<file path="src/rtl/spi_regbus_slave.sv">
`timescale 1ns/1ps
// spi_regbus_slave: mode-0 SPI slave bridging 40-bit frames {rw, addr[6:0], data[31:0]} to a register bus.
// Optional macro SPI_MISO_TRISTATE_EN floats SPI_MISO while deselected or in reset.
module spi_regbus_slave #(
   parameter int SYNC_STAGES = 2
) (
   input  logic        clk,
   input  logic        reset_n,
   input  logic        SPI_CSL,
   input  logic        SPI_SCLK,
   input  logic        SPI_MOSI,
   output logic        SPI_MISO,
   output logic        we,
   output logic        re,
   output logic [6:0]  addr,
   output logic [31:0] wdat,
   input  logic [31:0] rdat
);

   typedef enum logic [1:0] {IDLE, HDR, DATA, DONE} state_t;
   state_t state, state_nxt;

   logic [SYNC_STAGES-1:0] csl_sync, sclk_sync, mosi_sync, vld_pipe;
   logic        csl_s, sclk_s, mosi_s, csl_d, sclk_d, armed;
   logic        csl_fall, sclk_rise, bit_ok;
   logic [5:0]  cnt;
   logic [31:0] in_sr, miso_sr;
   logic        rw, rd_pend, miso_bit;

   // armed stays low until CSL has been seen high through a flushed synchronizer,
   // so releasing reset mid-frame cannot fake a CSL falling edge
   always_ff @(posedge clk or negedge reset_n)
      if (!reset_n) begin
         csl_sync  <= '1;
         sclk_sync <= '0;
         mosi_sync <= '0;
         vld_pipe  <= '0;
         csl_d     <= 1'b1;
         sclk_d    <= 1'b0;
         armed     <= 1'b0;
      end else begin
         csl_sync  <= {csl_sync[SYNC_STAGES-2:0], SPI_CSL};
         sclk_sync <= {sclk_sync[SYNC_STAGES-2:0], SPI_SCLK};
         mosi_sync <= {mosi_sync[SYNC_STAGES-2:0], SPI_MOSI};
         vld_pipe  <= {vld_pipe[SYNC_STAGES-2:0], 1'b1};
         csl_d     <= csl_s;
         sclk_d    <= sclk_s;
         if (vld_pipe[SYNC_STAGES-1] && csl_s) armed <= 1'b1;
      end

   assign csl_s     = csl_sync[SYNC_STAGES-1];
   assign sclk_s    = sclk_sync[SYNC_STAGES-1];
   assign mosi_s    = mosi_sync[SYNC_STAGES-1];
   assign csl_fall  = armed & csl_d & ~csl_s;
   assign sclk_rise = sclk_s & ~sclk_d;
   // CSL high wins over a coincident SCLK edge: the edge is dropped and the frame aborts
   assign bit_ok    = sclk_rise & ~csl_s & ((state == HDR) || (state == DATA));

   always_ff @(posedge clk or negedge reset_n)
      if (!reset_n) state <= IDLE;
      else          state <= state_nxt;

   always_comb begin
      state_nxt = state;
      case (state)
         IDLE: if (csl_fall) state_nxt = HDR;
         HDR:  if (csl_s) state_nxt = IDLE;
               else if (sclk_rise && cnt == 6'd7) state_nxt = DATA;
         DATA: if (csl_s) state_nxt = IDLE;
               else if (sclk_rise && cnt == 6'd39) state_nxt = DONE;
         DONE: if (csl_s) state_nxt = IDLE;
         default: state_nxt = IDLE;
      endcase
   end

   always_ff @(posedge clk or negedge reset_n)
      if (!reset_n) begin
         cnt     <= '0;
         in_sr   <= '0;
         miso_sr <= '0;
         rw      <= 1'b0;
         rd_pend <= 1'b0;
         we      <= 1'b0;
         re      <= 1'b0;
         addr    <= '0;
         wdat    <= '0;
      end else begin
         we      <= 1'b0;
         re      <= 1'b0;
         rd_pend <= re;
         if (state == IDLE && csl_fall) begin
            cnt     <= '0;
            miso_sr <= '0;
            rw      <= 1'b0;
         end
         if (bit_ok) begin
            in_sr <= {in_sr[30:0], mosi_s};
            if (cnt != 6'd40) cnt <= cnt + 6'd1;
            if (state == HDR && cnt == 6'd7) begin
               addr <= {in_sr[5:0], mosi_s};
               rw   <= in_sr[6];
               re   <= in_sr[6];
            end
            if (state == DATA) begin
               miso_sr <= {miso_sr[30:0], 1'b0};
               if (cnt == 6'd39 && !rw) begin
                  wdat <= {in_sr[30:0], mosi_s};
                  we   <= 1'b1;
               end
            end
         end
         // load lands well inside SCLK high/low windows, so it never meets a shift
         if (rd_pend) miso_sr <= rdat;
      end

   assign miso_bit = (state == DATA) && rw && !csl_s && miso_sr[31];

`ifdef SPI_MISO_TRISTATE_EN
   assign SPI_MISO = (csl_s || !reset_n) ? 1'bz : miso_bit;
`else
   assign SPI_MISO = miso_bit;
`endif

endmodule

</file>
<file path="config.mk">
export PLATFORM = ihp-sg13g2
export DESIGN_NAME = spi_regbus_slave
export DESIGN_NICKNAME = d
export VERILOG_FILES = /design/src/rtl/spi_regbus_slave.sv
export SDC_FILE = /design/constraint.sdc
export NUM_CORES = 1
export LEC_CHECK = 0
export ABC_AREA = 1
export BUFFER_PORTS_ARGS = -buffer_cell sg13g2_buf_2
export CAP_MARGIN = 40
export CORE_ASPECT_RATIO = 1.1
export CORE_MARGIN = 20
export CORE_UTILIZATION = 35
export CTS_BUF_LIST = sg13g2_buf_4
export DETAILED_ROUTE_END_ITERATION = 10
export PLACE_DENSITY_LB_ADDON = 0.1
export SLEW_MARGIN = 0
export SYNTH_ARGS = -nofsm -noshare
export SYNTH_HDL_FRONTEND = slang
export SYNTH_SLANG_ARGS = --single-unit
</file>
<file path="constraint.sdc">
create_clock -name clk -period 2.3 [get_ports clk]
set_input_delay 0.23 -clock clk [delete_from_list [all_inputs] [get_ports clk]]
set_output_delay 0.23 -clock clk [all_outputs]
set_load 0.05 [all_outputs]
</file>
<file path="ihp-sg13g2_excerpts/config.mk">
# Excerpt of ihp-sg13g2/config.mk
# A value set with ?= is a default, which the design's own settings replace.
export DONT_USE_CELLS += \
sg13g2_lgcp_1 \
sg13g2_sighold \
sg13g2_slgcp_1 \
sg13g2_dfrbp_2
export CORE_MARGIN ?= 17.5
export PLACE_DENSITY ?= 0.65
export MIN_ROUTING_LAYER    ?= Metal2
export MAX_ROUTING_LAYER    ?= Metal5
</file>
<file path="ihp-sg13g2_excerpts/tech.lef">
# Excerpt of ihp-sg13g2/lef/sg13g2_tech.lef
LAYER Metal1
  TYPE ROUTING ;
  DIRECTION HORIZONTAL ;
  PITCH 0.42 ;
  WIDTH 0.16 ;
END Metal1
LAYER Metal2
  TYPE ROUTING ;
  DIRECTION VERTICAL ;
  PITCH 0.48 ;
  WIDTH 0.20 ;
END Metal2
LAYER Metal3
  TYPE ROUTING ;
  DIRECTION HORIZONTAL ;
  PITCH 0.42 ;
  WIDTH 0.20 ;
END Metal3
LAYER Metal4
  TYPE ROUTING ;
  DIRECTION VERTICAL ;
  PITCH 0.48 ;
  WIDTH 0.20 ;
END Metal4
LAYER Metal5
  TYPE ROUTING ;
  DIRECTION HORIZONTAL ;
  PITCH 0.42 ;
  WIDTH 0.20 ;
END Metal5
# Excerpt of ihp-sg13g2/lef/sg13g2_stdcell.lef
SITE CoreSite
  CLASS CORE ;
  SIZE 0.48 BY 3.78 ;
END CoreSite
</file>
<file path="ihp-sg13g2_excerpts/setRC.tcl">
# Excerpt of ihp-sg13g2/setRC.tcl
# Resistance in kohm and capacitance in pF, per um of wire. Final timing uses extracted values instead.
set_layer_rc -layer Metal2 -resistance 2.53519E-03 -capacitance 1.69121E-04
set_layer_rc -layer Metal3 -resistance 1.54329E-03 -capacitance 1.82832E-04
set_layer_rc -layer Metal4 -resistance 6.31424E-04 -capacitance 1.66454E-04
set_layer_rc -layer Metal5 -resistance 6.84051E-04 -capacitance 8.57431E-05
set_wire_rc -signal -resistance 2.07259E-03 -capacitance 1.73072E-04
set_wire_rc -clock -resistance 2.48603E-03 -capacitance 1.44812E-04
</file>
<file path="ihp-sg13g2_excerpts/cells.lib">
/* An excerpt, not the whole library; the values are those that the flow read. It holds, for a
   selection of cell families, the type with the most total area after synthesis. It also covers
   part of the worst setup path after synthesis. Some of that path's arcs have their delay table, in
   full. The other tables are samples, cut to their first index points. Other cells, attributes and
   tables are omitted. */
/* ihp-sg13g2/lib/sg13g2_stdcell_typ_1p20V_25C.lib */
library (sg13g2_stdcell_typ_1p20V_25C) {
  delay_model : table_lookup;
  capacitive_load_unit (1,pf);
  leakage_power_unit : "1pW";
  time_unit : "1ns";
  voltage_unit : "1V";
  nom_temperature : 25;
  nom_voltage : 1.2;
  operating_conditions (sg13g2_stdcell_typ_1p20V_25C) {
    process : 1;
    temperature : 25;
    voltage : 1.2;
  }
  lu_table_template (TIMING_DELAY_7x7ds1) {
    variable_1 : input_net_transition;
    variable_2 : total_output_net_capacitance;
  }
  power_lut_template (passive_POWER_7x1ds1) {
    variable_1 : input_transition_time;
  }
  cell (sg13g2_a21oi_1) {
    area : 9.072;
    cell_leakage_power : 114.477;
    pin (Y) {
      direction : "output";
      function : "!((A1*A2)+B1)";
    }
    pin (A1) {
      direction : "input";
      capacitance : 0.00301392;
    }
    pin (A2) {
      direction : "input";
      capacitance : 0.00304949;
    }
    pin (B1) {
      direction : "input";
      capacitance : 0.00287829;
    }
  }
  cell (sg13g2_dfrbpq_1) {
    area : 48.9888;
    cell_leakage_power : 510.516;
    pin (Q) {
      direction : "output";
      function : "IQ";
      timing () {
        related_pin : "CLK";
        timing_sense : non_unate;
        timing_type : rising_edge;
        cell_rise (TIMING_DELAY_7x7ds1) {
          index_1 ("0.0186, 0.0966, 0.174, 0.3294, 0.6408, 1.263, 2.5074");
          index_2 ("0.001, 0.0234, 0.039, 0.0648, 0.108, 0.18, 0.3");
          values ( \
            "0.156312, 0.221556, 0.264872, 0.336742, 0.456284, 0.655461, 0.98727", \
            "0.193883, 0.259702, 0.303134, 0.374646, 0.494267, 0.693571, 1.02603", \
            "0.219552, 0.28525, 0.328671, 0.400172, 0.519756, 0.718981, 1.05283", \
            "0.258003, 0.323679, 0.367198, 0.438686, 0.558207, 0.75734, 1.0894", \
            "0.313349, 0.378983, 0.422406, 0.494019, 0.613563, 0.812697, 1.14462", \
            "0.389671, 0.455303, 0.498808, 0.570266, 0.689911, 0.889149, 1.22102", \
            "0.492522, 0.55849, 0.601935, 0.673454, 0.793027, 0.992345, 1.32417" \
          );
        }
      }
    }
    pin (CLK) {
      direction : "input";
      capacitance : 0.00276968;
      internal_power () {
        rise_power (passive_POWER_7x1ds1) {
          index_1 ("0.0186, 0.0966");
          values ( \
            "0.0110468, 0.0106605" \
          );
        }
      }
    }
    pin (D) {
      direction : "input";
      capacitance : 0.00141962;
    }
    pin (RESET_B) {
      direction : "input";
      capacitance : 0.00508666;
    }
    ff (IQ,IQN) {
      clear : "RESET_B'";
      clocked_on : "CLK";
      next_state : "D";
    }
  }
  cell (sg13g2_inv_1) {
    area : 5.4432;
    pin (Y) {
      direction : "output";
      function : "!(A)";
      timing () {
        related_pin : "A";
        timing_sense : negative_unate;
        timing_type : combinational;
        cell_fall (TIMING_DELAY_7x7ds1) {
          index_1 ("0.0186, 0.0966, 0.174, 0.3294, 0.6408, 1.263, 2.5074");
          index_2 ("0.001, 0.0234, 0.039, 0.0648, 0.108, 0.18, 0.3");
          values ( \
            "0.0198838, 0.0721482, 0.106608, 0.163526, 0.258838, 0.417664, 0.68239", \
            "0.0396842, 0.11785, 0.155482, 0.21366, 0.309006, 0.467732, 0.732414", \
            "0.0504068, 0.151895, 0.196172, 0.259858, 0.357974, 0.517016, 0.781368", \
            "0.0639681, 0.20284, 0.259958, 0.33725, 0.447722, 0.613551, 0.87889", \
            "0.0825663, 0.278092, 0.355484, 0.457674, 0.59548, 0.788178, 1.07181", \
            "0.10692, 0.382434, 0.493138, 0.633677, 0.820791, 1.06594, 1.40599", \
            "0.138582, 0.518518, 0.678865, 0.883179, 1.1421, 1.4823, 1.92415" \
          );
        }
      }
    }
    pin (A) {
      direction : "input";
      capacitance : 0.00286745;
    }
  }
  cell (sg13g2_nand2_1) {
    area : 7.2576;
    cell_leakage_power : 81.2456;
    pin (Y) {
      direction : "output";
      function : "!(A*B)";
      timing () {
        related_pin : "A";
        timing_sense : negative_unate;
        timing_type : combinational;
        cell_rise (TIMING_DELAY_7x7ds1) {
          index_1 ("0.0186, 0.0966, 0.174, 0.3294, 0.6408, 1.263, 2.5074");
          index_2 ("0.001, 0.0234, 0.039, 0.0648, 0.108, 0.18, 0.3");
          values ( \
            "0.022718, 0.0868603, 0.130096, 0.20142, 0.320847, 0.520133, 0.85146", \
            "0.0437056, 0.129513, 0.174291, 0.246105, 0.365471, 0.565524, 0.89649", \
            "0.0541793, 0.163308, 0.213434, 0.287968, 0.407899, 0.606988, 0.938816", \
            "0.0673349, 0.215685, 0.278617, 0.36541, 0.493274, 0.695091, 1.0268", \
            "0.0822709, 0.29173, 0.37664, 0.49014, 0.644312, 0.865312, 1.20561", \
            "0.0964593, 0.388683, 0.511224, 0.665425, 0.871485, 1.1448, 1.53076", \
            "0.10454, 0.507495, 0.681373, 0.905076, 1.19194, 1.56387, 2.05647" \
          );
        }
      }
    }
    pin (A) {
      direction : "input";
      capacitance : 0.00288593;
    }
    pin (B) {
      direction : "input";
      capacitance : 0.00297812;
    }
  }
  cell (sg13g2_o21ai_1) {
    area : 9.072;
    cell_leakage_power : 126.64;
    pin (Y) {
      direction : "output";
      function : "!((A1+A2)*B1)";
    }
    pin (A1) {
      direction : "input";
      capacitance : 0.00337155;
    }
    pin (A2) {
      direction : "input";
      capacitance : 0.0033406;
    }
    pin (B1) {
      direction : "input";
      capacitance : 0.00320963;
    }
  }
}
</file>
Word-level counts from Yosys, hierarchy flattened

Cells that the tools add are included.

Output and inout bits: 42
Flip-flop bits (word level): 125
Logic and storage cells: 73
Bits of input ports: 37
ROM bits: 0
Bits in latches: 0
Memories: 0
Bits in writable memories: 0

Multipliers: 0
Bitwise logic cells: 7
Reduce and logical (&&, ||, !) cells: 16
Mux-type cells: 22
Equal/unequal tests: 10
$add $sub $neg: 1
Shift operators: 0
Order comparisons: 0
Div/mod/pow operators: 0

Operators by type and width:

| cell                                                                    | count |
|---|---|
| 32-bit 2-to-1 mux                                                       | 4 |
| 6-bit 2-to-1 mux                                                        | 3 |
| 2-bit 2-to-1 mux                                                        | 6 |
| 1-bit logical AND                                                       | 9 |
| 1-bit 2-to-1 mux                                                        | 8 |
| 2-bit case mux with 4 select lines                                      | 1 |
| 6-bit by 1-bit adder with 6-bit output, second input constant           | 1 |
| 6-bit by 3-bit == test with 1-bit output, second input constant         | 1 |
| 6-bit == test, second input constant                                    | 1 |
| 3-bit by 2-bit inequality test with 1-bit output, second input constant | 2 |
| 6-bit inequality test, second input constant                            | 1 |
| 1-bit AND                                                               | 5 |
| 2-bit == test, second input constant                                    | 2 |
| 2-bit inequality test, second input constant                            | 2 |
| 4-bit AND reduction                                                     | 1 |
| 3-bit AND reduction                                                     | 1 |
| 2-bit by 1-bit == test with 1-bit output, second input constant         | 1 |
| 1-bit zero test                                                         | 2 |
| 2-bit zero test                                                         | 1 |
| 1-bit inverter                                                          | 2 |
| 2-bit AND reduction                                                     | 1 |
| 1-bit logical OR                                                        | 1 |

Logic depth before layout (Yosys ltp)

Depth after elaboration: 7
Depth in mapped cells: 9
Mapped depth without buffers: 8

Least setup slack after synthesis

No wires, ideal clock.

Path kind: reg2reg
From: register cnt[2]
To: register wdat[1]
Clock period less this slack: 0.943 ns
Arrival time: 0.821 ns
Path buffers: 2
Setup slack: 1.357 ns
Library setup time: 0.122 ns
Stages on the path, launching flop included: 9
Data required time: 2.178 ns
Cell sequence: dfrbpq_1 inv_1 nor3_2 and2_1 nand2_2 buf_4 buf_4 nand2_1 o21ai_1

Cells in the longest elaborated chain, start to end: 3

Ends and longest elaborated chain:

| item                          | line | source |
|---|---|---|
| from (decl)                   | 26   | `logic [5:0] cnt;` |
| from (signal assigned)        | 98   | `if (cnt != 6'd40) cnt <= cnt + 6'd1;` |
| 6-bit == test                 | 106  | `if (cnt == 6'd39 && !rw) begin` |
| 1-bit logical AND             | 106  |  |
| 3-bit AND reduction (no line) | --   |  |
| to (signal assigned)          | 107  | `wdat <= {in_sr[30:0], mosi_s};` |
| to (decl)                     | 16   | `output logic [31:0] wdat,` |

No other way between the ends.
A chain may end at the register's enable or synchronous reset.

Worst setup path in the final report

From: register state[0]
To: register in_sr[21]

Cells in the longest elaborated chain, start to end: 3
Elaborated cells on any way between the ends: 4
Those cells by class: 2 x eq/ne; 1 x bitwise; 1 x reduce/logical

Ends and longest elaborated chain:

| item                                                                             | line | source |
|---|---|---|
| from (decl)                                                                      | 21   | `state_t state, state_nxt;` |
| from (signal assigned)                                                           | 61   | `else state <= state_nxt;` |
| 2-bit by 1-bit == test with 1-bit output / 2-bit == test (equally long branches) | 57   | `assign bit_ok = sclk_rise & ~csl_s & ((state == HDR) \|\| (state == DATA));` |
| 1-bit logical OR *                                                               | 57   |  |
| 1-bit AND *                                                                      | 57   |  |
| to (signal assigned)                                                             | 97   | `in_sr <= {in_sr[30:0], mosi_s};` |
| to (decl)                                                                        | 27   | `logic [31:0] in_sr, miso_sr;` |

Mark *: on every way between the ends. The rest lies on a longest branch, timed or not.

Use of the excerpt's cells after synthesis

Instances and area:

| library cell                  | count | area of all instances (sq um) |
|---|---|---|
| dfrbpq_1                      | 125   | 6123.6 |
| nand2_1                       | 129   | 936.2 |
| o21ai_1                       | 76    | 689.5 |
| a21oi_1                       | 62    | 562.5 |
| inv_1                         | 53    | 288.5 |
| types not in the excerpt (17) | 100   | 947.0 |
| total                         | 545   | 9547.3 |

Slew, load and delay along the worst setup path after synthesis

No wires, ideal clock.

Path kind: reg2reg
Clock arrival at the launching flip-flop: 0.0000 ns

Arcs:

| library cell | arc      | edges        | input transition (ns) | fanout | load (pF) | cell delay (ns) | arrival at the output (ns) |
|---|---|---|---|---|---|---|---|
| dfrbpq_1     | CLK -> Q | rise -> rise | 0.0000                | 4      | 0.0125    | 0.1808          | 0.1808 |
| inv_1        | A -> Y   | rise -> fall | 0.0613                | 2      | 0.0089    | 0.0542          | 0.2350 |
| nor3_2       | A -> Y   | fall -> rise | 0.0411                | 5      | 0.0148    | 0.1388          | 0.3737 |
| and2_1       | A -> X   | rise -> rise | 0.1316                | 1      | 0.0057    | 0.1227          | 0.4964 |
| nand2_2      | A -> Y   | rise -> fall | 0.0403                | 2      | 0.0061    | 0.0455          | 0.5419 |
| buf_4        | A -> X   | fall -> fall | 0.0417                | 10     | 0.0466    | 0.1053          | 0.6472 |
| buf_4        | A -> X   | fall -> fall | 0.0500                | 10     | 0.0284    | 0.0967          | 0.7439 |
| nand2_1      | A -> Y   | fall -> rise | 0.0372                | 1      | 0.0033    | 0.0348          | 0.7787 |
| o21ai_1      | B1 -> Y  | rise -> fall | 0.0547                | 1      | 0.0014    | 0.0421          | 0.8208 |

Arrival time: 0.8208 ns
Data required time: 2.1777 ns
Setup slack: 1.3568 ns

==> metrics.csv <==
metric;value;unit
outcome;finished with violations;
failing checks;fanout limit;
clk slew on worst S/H paths;40;ps
final setup margin;921;ps
Avg Cell Area, Syn;17.5;sq um
Crit-path slowest cell;nand3b_1;
num rows;45;
Bufs on Longest Clock Path;3;
Die Span X;197;um
number of synthesis warnings;1;
crit end category;register;
post-CTS sizing;0;
P&R area growth vs syn;19.2;%
WP data required;2550;ps
post-layout minimum cycle time;1380;ps
Leak Pwr;1000;nW
DR WL/cell;23.8;um
unrepaired setup endpoints after global routing;no;
WP data arrival;1630;ps
worst-path cell chain;inv_1, nand2b_1, nand3b_1, buf_1, buf_1, buf_1, o21ai_1;
crit-path leading delay family;buffers and inverters;
Die Footprint;42100;sq um
Seq/Total Area, Yosys;0.641;
clk sinks;125;
Initial DRC Count;124;
Worst path max stage delay;250;ps
pin count of the biggest net entering global routing;17;
max-fanout violation count;1;
DRC viols;0;
fin area;11400;sq um
Clock Latency Late Sink;390;ps
ant diodes;0;
mapped cell area;9550;sq um
setup total negative slack;0;ps
vias post-DR;4021;
max_cap viols;0;
num ports;79;
PnR Total Power;4.80;mW
Root Driver;buf_4;
gr usage total;0.0570;
cell repeated most along the worst path;buf_1;
fin crit share;0.600;
Post-CTS Setup Bufs;0;
post-DR vias/cell;5.57;
Distinct cells, synth;22;
Hold Vio Cnt, Final;0;
Final Skew;10.6;ps
Fmax achieved;0.725;GHz
Crit Path Max Fanout;8;
total CTS buffers;49;
nets;758;
share of layout cells above drive strength 1;0.193;
Post-DP HPWL;12500;um
fin util;0.426;
# Taps;0;
H-tree levels;5;
Placed Area;10300;sq um
final non-filler cell total;722;
Routed WL;17200;um
PwrDens;422;nW/um^2
Die Y;213;um
peak supply drop;8840;uV
CP startpoint kind;register;
Crit path buffers/inverters;4;
Least-Margin Pin Slew;240;ps
IO Port Bufs;78;
syn nets;582;
Final setup viols;0;
Max-slew headroom;0.904;
global route overflow;0;
pre-CTS worst setup slack;905;ps
Routed Antenna Nets;0;
starting density of the core;0.358;
WHS;33.2;ps
Post-Synthesis Cells;545;
Pre-Repair DR Iteration Count;4;
initial antenna violation count;0;
Pins Over Slew Limit;0;
core area;26700;sq um
worst hold path class;primary input to register;
Yosys reg bits;125;
vias in the first global route;4373;
Placed Cells;651;
RD Place Congestion;0.510;
clock tree from TritonCTS;done;
WS Path Type;register to register;
first-pass GRT wire length;27500;um
==> worst reg2reg max path, delay by kind of cell, from the launching register on <==
kind	cells	stage delay [ps]
buffers and inverters	4	560
and+or+nand+nor	2	360
DFF	1	210
AOI/OAI and AO/OA	1	120
==> area by class of cell <==
| class | count | area, sq um |
|---|---|---|
| clock buffers | 49 | 711 |
| tie cells | 1 | 7.26 |
| clock inverters | 3 | 16.3 |
| inverters | 53 | 288 |
| multi-input cells | 337 | 2790 |
| flip-flops and latches | 125 | 6120 |
| repair buffers | 154 | 1440 |
| fillers | 1680 | 15300 |
==> synth_stat cells <==
cell type	number	area (sq um)
buf_4	8	116
nor2_1	39	283
nand2b_1	4	36.3
dfrbpq_1	125	6120
a22oi_1	2	21.7
nor2b_1	2	18.1
and2_1	1	9.07
buf_2	11	99.8
buf_8	3	70.8
nor3_2	2	32.7
nand2_2	3	32.7
nand2_1	129	936
buf_1	7	50.8
nor3_1	3	27.2
nand3b_1	2	25.4
tiehi	1	7.26
inv_1	53	288
a21o_1	1	12.7
a21oi_1	62	562
nand3_1	9	81.6
nor2_2	2	21.8
o21ai_1	76	689
==> sequential cells by signal, summed over array words and instances (netlist names) <==
register   count
addr           7
armed          1
cnt            6
csl_d          1
csl_sync       2
in_sr         31
miso_sr       32
mosi_sync      2
rd_pend        1
re             1
rw             1
sclk_d         1
sclk_sync      2
state          2
vld_pipe       2
wdat          32
we             1
==> kinds of logic after synthesis <==
| group | share of synthesized area |
|---|---|
| AO/OA/AOI/OAI | 0.135 |
| buffers and inverters | 0.0656 |
| flip-flops | 0.641 |
| other | 0.000760 |
| AND/OR/NAND/NOR | 0.158 |
==> repair_timing <==
action,4_1_cts,5_1_grt
hold buffers,8,11
setup endpoints to repair,0,0
hold endpoints to repair,8,11
==> power by group <==
part           switching (mW)  internal [mW]
clock                   0.580          0.778
sequential             0.0393           3.08
combinational           0.208          0.114
==> cells in the final DEF, fill, tap and decap left out, drive strengths merged <==
cell type | netlist | layout
a21o | 1 | 1
a21oi | 62 | 62
a22oi | 2 | 2
and2 | 1 | 1
buf | 29 | 184
dfrbpq | 125 | 125
dlygate4sd3 | 0 | 19
inv | 53 | 56
nand2 | 132 | 132
nand2b | 4 | 4
nand3 | 9 | 9
nand3b | 2 | 2
nor2 | 41 | 41
nor2b | 2 | 2
nor3 | 5 | 5
o21ai | 76 | 76
tiehi | 1 | 1
==> per-layer routing <==
layer | up-vias | GRT usage | wire length (um)
Metal5 | - | 0 | 0
Metal4 | 0 | 0 | 35
Metal3 | 11 | 0.0954 | 8020
Metal2 | 1797 | 0.137 | 9150
Metal1 | 2213 | - | -
==> final timing paths <==
path | start | slack, ps | depth (start not counted) | to
min reg2reg | mosi_sync[0] | 190 | 0 | mosi_sync[1]
min in group asynchronous | reset_n | 120 | 1 | miso_sr[5]
max reg2reg | state[0] | 920 | 7 | in_sr[21]
min | rdat[12] | 30 | 3 | miso_sr[12]
max | state[0] | 920 | 7 | in_sr[21]
max in group asynchronous | reset_n | 1540 | 4 | csl_sync[1]
Power figures use the tool's default switching activity.
